## src/rtl/tdm_channel_sequencer.sv

```systemverilog
// TDM channel sequencer for the EEG AFE input multiplexer.
// One-hot break-before-make selects, ADC sample strobe and frame marker.
module tdm_channel_sequencer #(
    parameter int N_CH = 4,
    parameter int DW   = 8,
    parameter int GAP  = 1,
    parameter int CIW  = $clog2(N_CH)
) (
    input  logic            clk,
    input  logic            RST_N,
    input  logic            en,
    input  logic [N_CH-1:0] ch_mask,
    input  logic [DW-1:0]   dwell,
    output logic [N_CH-1:0] CH,
    output logic [CIW-1:0]  ch_idx,
    output logic            sample,
    output logic            frame_start,
    output logic            busy
);

    typedef enum logic [1:0] {
        S_IDLE,
        S_DWELL,
        S_GAP
    } state_t;

    localparam int GW = 4;

    state_t          state_q, state_d;
    logic [DW-1:0]   cnt_q, cnt_d;
    logic [GW-1:0]   gap_q, gap_d;
    logic            wrap_q, wrap_d;
    logic [CIW-1:0]  idx_q, idx_d;
    logic [N_CH-1:0] ch_q, ch_d;
    logic            sample_q, sample_d;
    logic            frame_q, frame_d;
    logic            busy_q, busy_d;

    logic            enter;
    logic            enter_frame;
    logic [CIW-1:0]  nxt;
    logic [DW-1:0]   dwell_len;

    function automatic logic [CIW-1:0] lowest_set(
        input logic [N_CH-1:0] m
    );
        logic [CIW-1:0] r;
        logic [CIW-1:0] b;
        r = '0;
        for (int i = N_CH - 1; i >= 0; i--) begin
            b = CIW'(i);
            if (m[b]) r = b;
        end
        return r;
    endfunction

    // Scan downwards so the smallest cyclic distance above cur wins;
    // distance N_CH lands back on cur itself (single-channel mask).
    function automatic logic [CIW-1:0] next_set(
        input logic [N_CH-1:0] m,
        input logic [CIW-1:0]  cur
    );
        logic [CIW-1:0] r;
        logic [CIW-1:0] b;
        int             j;
        r = cur;
        for (int k = N_CH; k >= 1; k--) begin
            j = (int'(cur) + k) % N_CH;
            b = CIW'(j);
            if (m[b]) r = b;
        end
        return r;
    endfunction

    // Next-state and next-output computation for the scan FSM.
    always_comb begin
        state_d     = state_q;
        cnt_d       = cnt_q;
        gap_d       = gap_q;
        wrap_d      = wrap_q;
        idx_d       = idx_q;
        enter       = 1'b0;
        enter_frame = 1'b0;
        nxt         = next_set(ch_mask, idx_q);
        dwell_len   = (dwell == '0) ? DW'(1) : dwell;

        unique case (state_q)
            S_IDLE: begin
                if (en && (ch_mask != '0)) begin
                    enter       = 1'b1;
                    enter_frame = 1'b1;
                    idx_d       = lowest_set(ch_mask);
                end
            end
            S_DWELL: begin
                if (cnt_q > DW'(1)) begin
                    cnt_d = cnt_q - DW'(1);
                end else if (!en || (ch_mask == '0)) begin
                    state_d = S_IDLE;
                    cnt_d   = '0;
                end else if (GAP > 0) begin
                    state_d = S_GAP;
                    cnt_d   = '0;
                    gap_d   = GW'(GAP);
                    idx_d   = nxt;
                    wrap_d  = (nxt <= idx_q);
                end else begin
                    enter       = 1'b1;
                    enter_frame = (nxt <= idx_q);
                    idx_d       = nxt;
                end
            end
            S_GAP: begin
                if (gap_q > GW'(1)) begin
                    gap_d = gap_q - GW'(1);
                end else if (!en) begin
                    state_d = S_IDLE;
                    gap_d   = '0;
                end else begin
                    enter       = 1'b1;
                    enter_frame = wrap_q;
                    gap_d       = '0;
                end
            end
            default: begin
                state_d = S_IDLE;
            end
        endcase

        if (enter) begin
            state_d = S_DWELL;
            cnt_d   = dwell_len;
        end

        ch_d     = '0;
        if (state_d == S_DWELL) begin
            ch_d = {{(N_CH-1){1'b0}}, 1'b1} << idx_d;
        end
        sample_d = (state_d == S_DWELL) && (cnt_d == DW'(1));
        frame_d  = enter && enter_frame;
        busy_d   = (state_d != S_IDLE);
    end

    // State, counters and registered outputs.
    always_ff @(posedge clk or negedge RST_N) begin
        if (!RST_N) begin
            state_q  <= S_IDLE;
            cnt_q    <= '0;
            gap_q    <= '0;
            wrap_q   <= 1'b0;
            idx_q    <= '0;
            ch_q     <= '0;
            sample_q <= 1'b0;
            frame_q  <= 1'b0;
            busy_q   <= 1'b0;
        end else begin
            state_q  <= state_d;
            cnt_q    <= cnt_d;
            gap_q    <= gap_d;
            wrap_q   <= wrap_d;
            idx_q    <= idx_d;
            ch_q     <= ch_d;
            sample_q <= sample_d;
            frame_q  <= frame_d;
            busy_q   <= busy_d;
        end
    end

    assign CH          = ch_q;
    assign ch_idx      = idx_q;
    assign sample      = sample_q;
    assign frame_start = frame_q;
    assign busy        = busy_q;

endmodule

```

## config.mk

```make
export PLATFORM = ihp-sg13g2
export DESIGN_NAME = tdm_channel_sequencer
export DESIGN_NICKNAME = d
export VERILOG_FILES = /design/src/rtl/tdm_channel_sequencer.sv
export SDC_FILE = /design/constraint.sdc
export NUM_CORES = 1
export LEC_CHECK = 0
export BUFFER_PORTS_ARGS = -buffer_cell sg13g2_buf_2
export CELL_PAD_IN_SITES_DETAIL_PLACEMENT = 0
export CELL_PAD_IN_SITES_GLOBAL_PLACEMENT = 1
export CORE_MARGIN = 18
export CORE_UTILIZATION = 48
export DETAILED_ROUTE_END_ITERATION = 8
export PLACE_DENSITY_LB_ADDON = 0.1
export SYNTH_ARGS = -nofsm -noshare
export SYNTH_HDL_FRONTEND = slang
export SYNTH_SLANG_ARGS = --single-unit
```

## constraint.sdc

```tcl
create_clock -name clk -period 2.76 [get_ports clk]
set_input_delay 0 -clock clk [delete_from_list [all_inputs] [get_ports clk]]
set_output_delay 0 -clock clk [all_outputs]
set_load 0.05 [all_outputs]
```

## ihp-sg13g2_excerpts/config.mk

```make
# Excerpt of ihp-sg13g2/config.mk
# The design's config.mk overrides what is set with ?=.
export DONT_USE_CELLS += \
sg13g2_lgcp_1 \
sg13g2_sighold \
sg13g2_slgcp_1 \
sg13g2_dfrbp_2
export IO_PLACER_V ?= Metal2
export IO_PLACER_H ?= Metal3
export CORE_MARGIN ?= 17.5
export PLACE_DENSITY ?= 0.65
export MIN_ROUTING_LAYER    ?= Metal2
export MAX_ROUTING_LAYER    ?= Metal5
```

## ihp-sg13g2_excerpts/tech.lef

```lef
# Excerpt of ihp-sg13g2/lef/sg13g2_tech.lef
LAYER Metal1
  TYPE ROUTING ;
  DIRECTION HORIZONTAL ;
  PITCH 0.42 ;
  WIDTH 0.16 ;
END Metal1
LAYER Metal2
  TYPE ROUTING ;
  DIRECTION VERTICAL ;
  PITCH 0.48 ;
  WIDTH 0.20 ;
END Metal2
LAYER Metal3
  TYPE ROUTING ;
  DIRECTION HORIZONTAL ;
  PITCH 0.42 ;
  WIDTH 0.20 ;
END Metal3
LAYER Metal4
  TYPE ROUTING ;
  DIRECTION VERTICAL ;
  PITCH 0.48 ;
  WIDTH 0.20 ;
END Metal4
LAYER Metal5
  TYPE ROUTING ;
  DIRECTION HORIZONTAL ;
  PITCH 0.42 ;
  WIDTH 0.20 ;
END Metal5
# Excerpt of ihp-sg13g2/lef/sg13g2_stdcell.lef
SITE CoreSite
  CLASS CORE ;
  SIZE 0.48 BY 3.78 ;
END CoreSite
```

## ihp-sg13g2_excerpts/setRC.tcl

```tcl
# Excerpt of ihp-sg13g2/setRC.tcl
# Resistance in kohm and capacitance in pF, per um of wire. Final timing uses extracted values instead.
set_layer_rc -layer Metal2 -resistance 2.53519E-03 -capacitance 1.69121E-04
set_layer_rc -layer Metal3 -resistance 1.54329E-03 -capacitance 1.82832E-04
set_layer_rc -layer Metal4 -resistance 6.31424E-04 -capacitance 1.66454E-04
set_layer_rc -layer Metal5 -resistance 6.84051E-04 -capacitance 8.57431E-05
set_wire_rc -signal -resistance 2.07259E-03 -capacitance 1.73072E-04
set_wire_rc -clock -resistance 2.48603E-03 -capacitance 1.44812E-04
```

## ihp-sg13g2_excerpts/cells.lib

```liberty
/* An excerpt, not the whole library; the values are those that the flow read. Cells: for some kinds
   of gate, the type with the most instances after synthesis (run 1). It also covers part of the
   worst setup path after synthesis (run 1). Delay tables are given for some arcs of that path, cut
   to the rows and columns near its slews and loads. Other cells, attributes and tables are omitted.
   */
/* ihp-sg13g2/lib/sg13g2_stdcell_typ_1p20V_25C.lib */
library (sg13g2_stdcell_typ_1p20V_25C) {
  delay_model : table_lookup;
  capacitive_load_unit (1,pf);
  leakage_power_unit : "1pW";
  time_unit : "1ns";
  voltage_unit : "1V";
  input_threshold_pct_fall : 50;
  input_threshold_pct_rise : 50;
  nom_temperature : 25;
  nom_voltage : 1.2;
  output_threshold_pct_fall : 50;
  output_threshold_pct_rise : 50;
  slew_lower_threshold_pct_fall : 20;
  slew_lower_threshold_pct_rise : 20;
  slew_upper_threshold_pct_fall : 80;
  slew_upper_threshold_pct_rise : 80;
  operating_conditions (sg13g2_stdcell_typ_1p20V_25C) {
    process : 1;
    temperature : 25;
    voltage : 1.2;
  }
  lu_table_template (TIMING_DELAY_7x7ds1) {
    variable_1 : input_net_transition;
    variable_2 : total_output_net_capacitance;
  }
  cell (sg13g2_a21oi_1) {
    area : 9.072;
    cell_leakage_power : 114.477;
    pin (Y) {
      direction : "output";
      function : "!((A1*A2)+B1)";
      max_capacitance : 0.3;
    }
    pin (A1) {
      direction : "input";
      capacitance : 0.00301392;
    }
    pin (A2) {
      direction : "input";
      capacitance : 0.00304949;
    }
    pin (B1) {
      direction : "input";
      capacitance : 0.00287829;
    }
  }
  cell (sg13g2_and4_1) {
    area : 14.5152;
    pin (X) {
      direction : "output";
      function : "(A*B*C*D)";
      max_capacitance : 0.3;
      timing () {
        related_pin : "D";
        timing_sense : positive_unate;
        timing_type : combinational;
        cell_rise (TIMING_DELAY_7x7ds1) {
          index_1 ("0.0186, 0.0966, 0.174");
          index_2 ("0.001, 0.0234");
          values ( \
            "0.139669, 0.222515", \
            "0.167619, 0.250848", \
            "0.188147, 0.272422" \
          );
        }
      }
    }
    pin (A) {
      direction : "input";
      capacitance : 0.00236977;
    }
    pin (B) {
      direction : "input";
      capacitance : 0.00249579;
    }
    pin (C) {
      direction : "input";
      capacitance : 0.00249119;
    }
    pin (D) {
      direction : "input";
      capacitance : 0.00249915;
    }
  }
  cell (sg13g2_buf_8) {
    area : 23.5872;
    pin (X) {
      direction : "output";
      function : "A";
      max_capacitance : 2.4;
      timing () {
        related_pin : "A";
        timing_sense : positive_unate;
        timing_type : combinational;
        cell_fall (TIMING_DELAY_7x7ds1) {
          index_1 ("0.0186, 0.0966");
          index_2 ("0.001, 0.1872");
          values ( \
            "0.0630408, 0.128584", \
            "0.100198, 0.166951" \
          );
        }
      }
    }
    pin (A) {
      direction : "input";
      capacitance : 0.00856578;
    }
  }
  cell (sg13g2_dfrbpq_1) {
    area : 48.9888;
    cell_leakage_power : 510.516;
    pin (Q) {
      direction : "output";
      function : "IQ";
      max_capacitance : 0.3;
    }
    pin (CLK) {
      direction : "input";
      capacitance : 0.00276968;
    }
    pin (D) {
      direction : "input";
      capacitance : 0.00141962;
    }
    pin (RESET_B) {
      direction : "input";
      capacitance : 0.00508666;
    }
    ff (IQ,IQN) {
      clear : "RESET_B'";
      clocked_on : "CLK";
      next_state : "D";
    }
  }
  cell (sg13g2_inv_1) {
    area : 5.4432;
    cell_leakage_power : 63.0032;
    pin (Y) {
      direction : "output";
      function : "!(A)";
      max_capacitance : 0.3;
    }
    pin (A) {
      direction : "input";
      capacitance : 0.00286745;
    }
  }
  cell (sg13g2_nor2_1) {
    area : 7.2576;
    cell_leakage_power : 82.9235;
    pin (Y) {
      direction : "output";
      function : "!(A+B)";
      max_capacitance : 0.3;
    }
    pin (A) {
      direction : "input";
      capacitance : 0.00304068;
    }
    pin (B) {
      direction : "input";
      capacitance : 0.00291906;
    }
  }
  cell (sg13g2_nor3_1) {
    area : 9.072;
    pin (Y) {
      direction : "output";
      function : "!(A+B+C)";
      max_capacitance : 0.3;
      timing () {
        related_pin : "C";
        timing_sense : negative_unate;
        timing_type : combinational;
        cell_rise (TIMING_DELAY_7x7ds1) {
          index_1 ("0.0186, 0.0966");
          index_2 ("0.001, 0.0234");
          values ( \
            "0.05497, 0.255903", \
            "0.079928, 0.28532" \
          );
        }
      }
    }
    pin (A) {
      direction : "input";
      capacitance : 0.00301098;
    }
    pin (B) {
      direction : "input";
      capacitance : 0.00302226;
    }
    pin (C) {
      direction : "input";
      capacitance : 0.00289876;
    }
  }
  cell (sg13g2_o21ai_1) {
    area : 9.072;
    cell_leakage_power : 126.64;
    pin (Y) {
      direction : "output";
      function : "!((A1+A2)*B1)";
      max_capacitance : 0.3;
      timing () {
        related_pin : "A1";
        timing_sense : negative_unate;
        timing_type : combinational;
        cell_rise (TIMING_DELAY_7x7ds1) {
          index_1 ("0.0186, 0.0966, 0.174");
          index_2 ("0.001, 0.0234");
          values ( \
            "0.0668415, 0.223627", \
            "0.0953483, 0.256032", \
            "0.113884, 0.283765" \
          );
        }
      }
    }
    pin (A1) {
      direction : "input";
      capacitance : 0.00337155;
    }
    pin (A2) {
      direction : "input";
      capacitance : 0.0033406;
    }
    pin (B1) {
      direction : "input";
      capacitance : 0.00320963;
    }
  }
  cell (sg13g2_or3_1) {
    area : 12.7008;
    pin (X) {
      direction : "output";
      function : "(A+B+C)";
      max_capacitance : 0.3;
      timing () {
        related_pin : "C";
        timing_sense : positive_unate;
        timing_type : combinational;
        cell_fall (TIMING_DELAY_7x7ds1) {
          index_1 ("0.0186, 0.0966, 0.174");
          index_2 ("0.001, 0.0234");
          values ( \
            "0.11264, 0.18736", \
            "0.141305, 0.216676", \
            "0.164365, 0.241043" \
          );
        }
      }
    }
    pin (A) {
      direction : "input";
      capacitance : 0.00259423;
    }
    pin (B) {
      direction : "input";
      capacitance : 0.00252763;
    }
    pin (C) {
      direction : "input";
      capacitance : 0.00240308;
    }
  }
}
```

Yosys cells after proc, flatten, opt, wreduce, memory -nomap -nowiden
Cells that the tools add are included.

word-level totals
  flip-flop bits (word level) = 24
  input bits = 15
  output and inout bits = 9
  word-level logic and storage cells = 86

cells by class
  add/subtract/negate cells = 6
  order comparisons = 7
  equality and inequality tests = 6
  shifts and indexed selects = 1
  mux-type cells = 42
  bitwise logic cells = 2
  reductions and logical operators = 13

operators with widths
  cell                                                                              number
  2-bit two-way mux                                                                 16
  8-bit two-way mux                                                                 4
  4-bit two-way mux                                                                 4
  2-bit by 3-bit < comparator with 1-bit output (second input constant)             4
  1-bit two-way mux                                                                 9
  1-bit binary-select mux with 2-bit select                                         4
  8-bit by 1-bit == test with 1-bit output (second input constant)                  1
  8-bit by 1-bit greater-than comparator with 1-bit output (second input constant)  1
  8-bit zero test                                                                   1
  4-bit one-hot mux with 2 select lines                                             1
  8-bit by 1-bit subtractor with 8-bit output (second input constant)               1
  2-bit one-hot mux with 3 select lines                                             1
  3-bit AND reduction                                                               2
  2-bit by 1-bit adder with 2-bit output (second input constant)                    2
  2-bit adder (second input constant)                                               2
  2-bit by 1-bit == test with 1-bit output (second input constant)                  2
  4-bit by 1-bit greater-than comparator with 1-bit output (second input constant)  1
  4-bit zero test                                                                   1
  2-bit != test (second input constant)                                             2
  1-bit one-hot mux with 2 select lines                                             2
  2-bit one-hot mux with 2 select lines                                             1
  2-bit nonzero test                                                                2
  4-bit nonzero test                                                                1
  1-bit by 2-bit << shifter with 4-bit output (first input constant)                1
  other kinds (8)                                                                   11

Depth between registers and ports, before layout
Gate-level depths: netlist (run 1).

  word-level depth = 12
  gate-level depth with buffers = 8
  mapped depth without buffers = 6

Worst setup path after synthesis (run 1)
No wires, ideal clock.

  path type = flip-flop to flip-flop
  start = reg state_q[1]
  end = reg sample_q (netlist: sample)
  library setup time = 120 ps
  arrival = 1084 ps
  required time = 2640 ps
  slack = 1556 ps
  stages on the path, launching flop included = 9
  path buffers = 2
  clock period less this slack = 1204 ps
  cell sequence = dfrbpq_1 buf_8 nand2b_2 buf_8 or3_1 nor3_1 xor2_1 o21ai_1 and4_1

between the ends
  longest elaborated chain between the ends = 6
  elaborated cells between the ends (all ways) = 14
  classes of those cells = 4 x eq/ne; 8 x mux; 2 x reduce/logical

RTL lines
  element                                   RTL line  source
  start: declaration                        29        state_t state_q, state_d;
  start signal: assignment                  157       state_q <= state_d;
  2-bit two-way mux                         116       end else if (!en) begin
  2-bit two-way mux                         114       if (gap_q > GW'(1)) begin
  2-bit one-hot mux with 3 select lines     87        unique case (state_q)
  2-bit two-way mux                         130       if (enter) begin
  2-bit by 1-bit == test with 1-bit output  139       sample_d = (state_d == S_DWELL) && (cnt_d == DW'(1));
  1-bit logical AND (*)                     139
  named net sample_d                        35        logic sample_q, sample_d;
  end signal: assignment                    163       sample_q <= sample_d;
  end: declaration                          35

Mark *: on every way through the listed nets, which the timed path passes. The rest lies on a longest branch.
A chain may end at the register's enable or synchronous reset.

Worst setup path in the final report (run 1)
  start = reg gap_q[2]
  end = reg sample_q (netlist: sample)

between the ends
  longest elaborated chain between the ends = 6
  elaborated cells between the ends (all ways) = 10
  classes of those cells = 1 x order compare; 2 x eq/ne; 6 x mux; 1 x reduce/logical

RTL lines
  element                                                                                                      RTL line  source
  start: declaration                                                                                           31        logic [GW-1:0] gap_q, gap_d;
  start signal: assignment                                                                                     159       gap_q <= gap_d;
  4-bit by 1-bit greater-than comparator with 1-bit output (*)                                                 114
  1-bit two-way mux / 2-bit two-way mux (equally long branches)                                                114
  1-bit one-hot mux with 2 select lines / 2-bit one-hot mux with 3 select lines (equally long branches)        87
  8-bit two-way mux / 2-bit two-way mux (equally long branches)                                                130
  8-bit by 1-bit == test with 1-bit output / 2-bit by 1-bit == test with 1-bit output (equally long branches)  139
  1-bit logical AND (*)                                                                                        139
  named net sample_d                                                                                           35

Marks and branches as above.

Use of the excerpt's cells after synthesis (run 1)
instances and area
  library cell      number  total area (um^2)
  dfrbpq_1          24      1175.7
  a21oi_1           18      163.3
  o21ai_1           15      136.1
  nor2_1            15      108.9
  inv_1             14      76.2
  nor3_1            13      117.9
  or3_1             4       50.8
  buf_8             2       47.2
  and4_1            2       29.0
  other types (24)  63      705.6
  all cells         170     2610.7

Slew, load and delay along the worst setup path after synthesis (run 1)
No wires, ideal clock.

start of the path
  path type = flip-flop to flip-flop
  launch clock arrival = 0.0000 ns

arc by arc
  library cell  arc       transitions   slew at the input (ns)  fanout  output load (pF)  arc delay (ns)  output arrival (ns)
  dfrbpq_1      CLK to Q  rise to fall  0.0000                  1       0.0084            0.1635          0.1635
  buf_8         A to X    fall to fall  0.0358                  9       0.0251            0.0797          0.2432
  nand2b_2      A_N to Y  fall to fall  0.0255                  1       0.0084            0.1045          0.3477
  buf_8         A to X    fall to fall  0.0485                  10      0.0266            0.0863          0.4340
  or3_1         C to X    fall to fall  0.0265                  4       0.0139            0.1586          0.5926
  nor3_1        C to Y    fall to rise  0.0668                  2       0.0075            0.1294          0.7220
  xor2_1        B to X    rise to fall  0.1371                  2       0.0062            0.1052          0.8272
  o21ai_1       A1 to Y   fall to rise  0.0758                  1       0.0026            0.0988          0.9260
  and4_1        D to X    rise to rise  0.0666                  1       0.0014            0.1584          1.0844

end of the path
  arrival = 1.0844 ns
  required time = 2.6400 ns
  slack = 1.5557 ns

==> results of run 1 <==
## repair_timing
| item | CTS | global route |
|---|---|---|
| hold buffers | 4 | 0 |
| hold endpoints to repair | 4 | 0 |
| setup buffers | 0 | 0 |
## synthesized netlist by cell type, types with 2 or more instances
master / number / area, µm²
buf_4: 2 / 29.0
buf_8: 2 / 47.2
and3_1: 2 / 25.4
a21o_1: 3 / 38.1
nor4_1: 3 / 32.7
and4_1: 2 / 29.0
or2_1: 3 / 27.2
nand2b_1: 9 / 81.6
nand2b_2: 2 / 29.0
nor2_1: 15 / 109
buf_2: 2 / 18.1
o21ai_1: 15 / 136
nand2_1: 8 / 58.1
nor3_2: 3 / 49.0
nor2b_1: 6 / 54.4
inv_1: 14 / 76.2
a22oi_1: 6 / 65.1
dfrbpq_1: 24 / 1180
a21oi_1: 18 / 163
nor3_1: 13 / 118
nor4_2: 2 / 43.5
or3_1: 4 / 50.8
nand3_1: 2 / 18.1
## cells by family after synthesis
logic type | after synthesis | synth area share [%]
flops | 24 | 45.0
mux | 2 | 1.46
buf+inv | 21 | 6.81
xor+xnor | 2 | 1.11
compound gates | 43 | 16.0
simple gates | 78 | 29.6
## layout make-up
type,count,area [µm²]
inverter,15,83.5
multi-input combinational,125,1260
sequential,24,1180
timing repair buffer,35,332
clock buffer,5,72.6
fill,300,2350
## registers in the layout, summed over array words and instances (netlist names)
name,flops
frame_start,1
cnt_q,8
state_q,2
busy,1
CH,4
gap_q,4
sample,1
ch_idx,2
wrap_q,1
## power breakdown
part | switching, mW | total, mW | internal [mW]
clock network | 0.0726 | 0.140 | 0.0668
logic | 0.302 | 0.495 | 0.193
registers | 0.0764 | 0.745 | 0.668
## metrics by stage
| step | hold slack (ns) | setup WS, ns | total power [mW] | utilization (%) |
|---|---|---|---|---|
| 2_1_floorplan | 0.0956 | 1.56 | 1.13 | - |
| 3_3_place_gp | 0.172 | 1.34 | 1.23 | 52.8 |
| 3_5_place_dp | 0.175 | 1.23 | 1.24 | 52.8 |
| 4_1_cts | 0.000794 | 1.22 | 1.38 | 55.4 |
| 5_1_grt | 0.000530 | 1.07 | 1.46 | 55.4 |
| 6_report | 0.00802 | 1.19 | 1.38 | 55.4 |
## worst max-delay path by stage
stage	startpoint	depth (start not counted)	to	slack, ns
5_1_grt	gap_q[2]$_DFFE_PN0P_	8	sample$_DFF_PN0_	1.07
3_3_place_gp	gap_q[2]$_DFFE_PN0P_	8	sample$_DFF_PN0_	1.34
2_1_floorplan	state_q[1]$_DFF_PN0_	8	sample$_DFF_PN0_	1.56
4_1_cts	gap_q[2]$_DFFE_PN0P_	8	sample$_DFF_PN0_	1.22
6_report	gap_q[2]$_DFFE_PN0P_	8	sample$_DFF_PN0_	1.19
3_5_place_dp	gap_q[2]$_DFFE_PN0P_	8	sample$_DFF_PN0_	1.23
## per-layer routing
layer   up-vias  track usage (%)  share of wire, %
Metal3       33             8.17                41
Metal4        0            0.281               3.1
Metal5        -                0                 0
Metal1      682                -                 -
Metal2      588             16.1                56
## tightest hold or removal path, stage by stage
cell and delay, ns:
buf_2 0.06, a22oi_1 0.07, inv_1 0.04
==> results_dict.tcl, run 1 <==
set metrics [dict create \
    wl_metal4_um 147 \
    drive_gt1_share_pct 18.6 \
    antenna_cells 0 \
    ctsRootBufferMaster "buf_4" \
    ys_dominant_reg_cell "dfrbpq_1" \
    tightestPinTransition_ns 0.275 \
    worstRegToRegCells 8 \
    slew_violations 0 \
    syn-cell-area_um2 2610 \
    fin_worst_skew_ns 0.00239 \
    slew_headroom_pct 89.0 \
    ir_drop_mv 5.25 \
    drt_iter0_markers 64 \
    clockBufferDepth 2 \
    first_pass_iters 4 \
    slowest_delay_ns 0.22 \
    critPathBufInv 2 \
    path_class "reg -> reg" \
    clock_latency_ns 0.19 \
    maxCapViolations 0 \
    setup.worst_path.end_class "flop" \
    r2r-start "gap_q[2]$_DFFE_PN0P_" \
    grt_pass1_vias 1270 \
    cts_tree "done" \
    vias_per_cell 6.39 \
    wirelength_metal2_mm 2.68 \
    initial_utilization_pct 49.5 \
    track_usage_pct 5.84 \
    nNetsFinal 221 \
    rows 19 \
    final_cell_mix "dfrbpq_1, buf_2, a21oi_1" \
    die_x_um 110 \
    h-tree-depth 2 \
    cellPowerDensity_nw_per_um2 472 \
    grt_remaining_overflow 0 \
    grt_max_degree 9 \
    finalInstanceArea_um2 2920 \
    drv_fanout 0 \
    fin_cells 204 \
    die_h_um 110 \
    route.metal3.wl_mm 1.98 \
    fin_crit_ns 1.57 \
    holdCritStartpoint "dwell[3]" \
    dpl.cell_count 195 \
    final-setup-viol-count 0 \
    timing.final.crit_share_pct 56.8 \
    post_dp_cell_area_um2 2780 \
    critPathRequiredTime_ns 2.84 \
    antenna_found_initial 0 \
    dieArea_um2 12000 \
    place_hpwl_mm 3.83 \
    hp-class "in -> reg" \
    synth.distinct_cells 33 \
    path_clk_slew_ns 0.04 \
    synth.avg_cell_area_um2 15.4 \
    syn2layout_area_growth_pct 11.9 \
    rr_endpoint "sample$_DFF_PN0_" \
    syn_nets 185 \
    final_common_cell "dfrbpq_1" \
    grt_pass1_wl_mm 7.81 \
    critPathLaunchType "flop" \
    routed_wl_mm 4.81 \
    rsz0062_at_grt "no" \
    synthCells 170 \
    tns_ns 0 \
    wl_per_cell_um 23.6 \
    cts_resized 0 \
    well_tap_count 0 \
    r2r_setup_slack_ns 1.19 \
    drc_errors 0 \
    crit_slowest_cell "dfrbpq_1" \
    status "finished clean" \
    leakagePower_nw 161 \
    hold_end "cnt_q[3]$_DFF_PN0_" \
    ys.warnings.count 1 \
    crit_path_cell_trace "nor3_2 -> and4_1 -> or2_1 -> buf_1 -> buf_1 -> a21oi_1 -> a21oi_1 -> and4_1" \
    finalHoldViolations 0 \
    cp_max_fo 8 \
    numCtsBuffers 5 \
    clock-sinks 24 \
    fp.coreArea_um2 5270 \
    vias 1303 \
    hold_path_depth 3 \
    ys_seq_area_share_pct 45.0 \
    gp_congestion 0.491 \
    cp_top_family "simple AND/OR/NAND/NOR gates" \
    max_freq_ghz 0.637 \
    antenna_left 0 \
    synth_seq_cells 24 \
    portBuffers 23 \
    crit_arrival_ns 1.65 \
    io_pins 24 \
]
No activity file was read; power rests on OpenSTA's default activity.
==> run 2, diff against run 1 <==
Settings changed: CORE_UTILIZATION 48 to 45.
Clock period 2.76 ns to 1.5 ns, I/O delays scaled along.
==> run 2 against run 1 <==
  * Clock skew fell by 0.00091 ns
  * Final area down 0.31%
  * Clock power is 83% higher
  * Fmax increased by 17%
  * Highest routed layer unchanged
  * Sequential cell count unchanged
==> results_dict.tcl, run 2 (synthesis gave the netlist of run 1 again) <==
set metrics [dict create \
    post-place-ws_ns 0.160 \
    antenna_cells 0 \
    max_freq_ghz 0.749 \
    grt_pass1_wl_mm 7.20 \
    rr_endpoint "sample$_DFF_PN0_" \
    tightestPinTransition_ns 0.271 \
    busiest_layer "Metal2" \
    hold_end "cnt_q[2]$_DFF_PN0_" \
    regArea_um2 1180 \
    finalHoldViolations 0 \
    rows 19 \
    regMostFlops "cnt_q" \
    routed_wl_mm 4.47 \
    r2r-start "gap_q[2]$_DFFE_PN0P_" \
    timing.final.crit_share_pct 89.0 \
    rsz0062_at_grt "no" \
    path_clk_slew_ns 0.04 \
    fin_worst_skew_ns 0.00148 \
    fp.coreArea_um2 5450 \
    vias_per_cell 6.37 \
    grt_use_metal2_pct 13.5 \
    slew_violations 0 \
    vias 1305 \
    portBuffers 23 \
    setup_ws_ns 0.164 \
    drv_fanout 0 \
    die_h_um 112 \
    dieArea_um2 12600 \
    drive_gt1_share_pct 19.0 \
    cts_tree "done" \
    largest_reg_flops 8 \
    clockBufferDepth 2 \
    numCtsBuffers 5 \
    grt_pass1_vias 1260 \
    place_hpwl_mm 3.53 \
    cellPowerDensity_nw_per_um2 872 \
    syn2layout_area_growth_pct 11.5 \
    dpl.cell_count 197 \
    drt_iter0_markers 115 \
    well_tap_count 0 \
    h-tree-depth 2 \
    final_cell_mix "dfrbpq_1, buf_2, a21oi_1" \
    final-setup-viol-count 0 \
    setup.worst_path.end_class "flop" \
    cp_max_fo 8 \
    first_pass_iters 4 \
    metal3_usage_pct 7.59 \
    fin_cells 205 \
    grtUsagemetal4_pct 0.0383 \
    tns_ns 0 \
    r2r_setup_slack_ns 0.16 \
    holdCritStartpoint "dwell[2]" \
    hold_path_depth 3 \
    worstRegToRegCells 7 \
    antenna_found_initial 0 \
    status "finished clean" \
    hp-class "in -> reg" \
    initial_utilization_pct 47.9 \
    wl_per_cell_um 21.8 \
    drc_errors 0 \
    track_usage_pct 5.09 \
    critPathRequiredTime_ns 1.58 \
    nNetsFinal 222 \
    gp_congestion 0.482 \
    die_x_um 112 \
    clock_latency_ns 0.19 \
    path_class "reg -> reg" \
    slew_headroom_pct 89.2 \
    leakagePower_nw 174 \
    critPathLaunchType "flop" \
    ctsRootBufferMaster "buf_4" \
    clock-sinks 24 \
    io_pins 24 \
    grt_max_degree 9 \
    multi_input_area_um2 1260 \
    crit_arrival_ns 1.42 \
    grt_remaining_overflow 0 \
    power_mw 2.54 \
    maxCapViolations 0 \
    nFillCells 305 \
    ir_drop_mv 4.64 \
    fin_crit_ns 1.34 \
    antenna_left 0 \
]
-- run 2: cell types whose count changed in the layout (fill, tap and decap cells not counted) --
cell,before,now
buf_1,8,10
dlygate4sd3_1,4,2
buf_2,23,24
-- run 2: routing by layer --
| metal | vias to the layer above | wire (µm) |
|---|---|---|
| Metal1 | 688 | - |
| Metal2 | 588 | 2510 |
| Metal3 | 29 | 1840 |
| Metal4 | 0 | 121 |
| Metal5 | - | 0 |
-- run 2: worst max-delay path by stage --
stage	slack, ns	start	cells past startpoint	to
after CTS	0.14	cnt_q[3]$_DFF_PN0_	6	CH[0]$_DFF_PN0_
after global placement	0.17	cnt_q[3]$_DFF_PN0_	6	CH[0]$_DFF_PN0_
final	0.16	gap_q[2]$_DFFE_PN0P_	7	sample$_DFF_PN0_
after floorplan	0.30	state_q[1]$_DFF_PN0_	8	sample$_DFF_PN0_
after global routing	0.03	cnt_q[3]$_DFF_PN0_	6	CH[0]$_DFF_PN0_
after detailed placement	0.16	cnt_q[3]$_DFF_PN0_	6	CH[0]$_DFF_PN0_
-- run 2: worst max-delay path, stage by stage, from the launching register on --
cell	delay, ns
dfrbpq_1	0.21
nor3_2	0.12
and4_1	0.20
or2_1	0.18
buf_1	0.15
buf_1	0.15
a21oi_1	0.11
and4_1	0.10
-- run 2: cell type report --
cell class              instances  share of cell area (%)
clock buffers                   5                    2.49
inverters                      15                    2.87
multi-input cells             125                    43.2
flip-flops and latches         24                    40.4
repair buffers                 36                    11.1
-- run 2: report_power, final --
group / internal [mW] / switching (mW)
clock network: 0.123 / 0.133
logic: 0.364 / 0.541
registers: 1.23 / 0.149
-- run 2: stage by stage --
step	instance area, µm²	util, %	hold slack, ns
after global routing	2910	53.5	0.00607
after floorplan	2610	-	0.0956
after CTS	2890	53.0	0.00105
after global placement	2800	51.4	0.190
final	2910	53.5	0.00637
after detailed placement	2800	51.4	0.191
-- run 2: timing repair --
action / in CTS / in global routing
resized for setup: 0 / 0
endpoints found under the hold margin: 1 / 2
setup buffers: 0 / 1
hold buffers: 1 / 1
setup endpoints to repair: 0 / 1
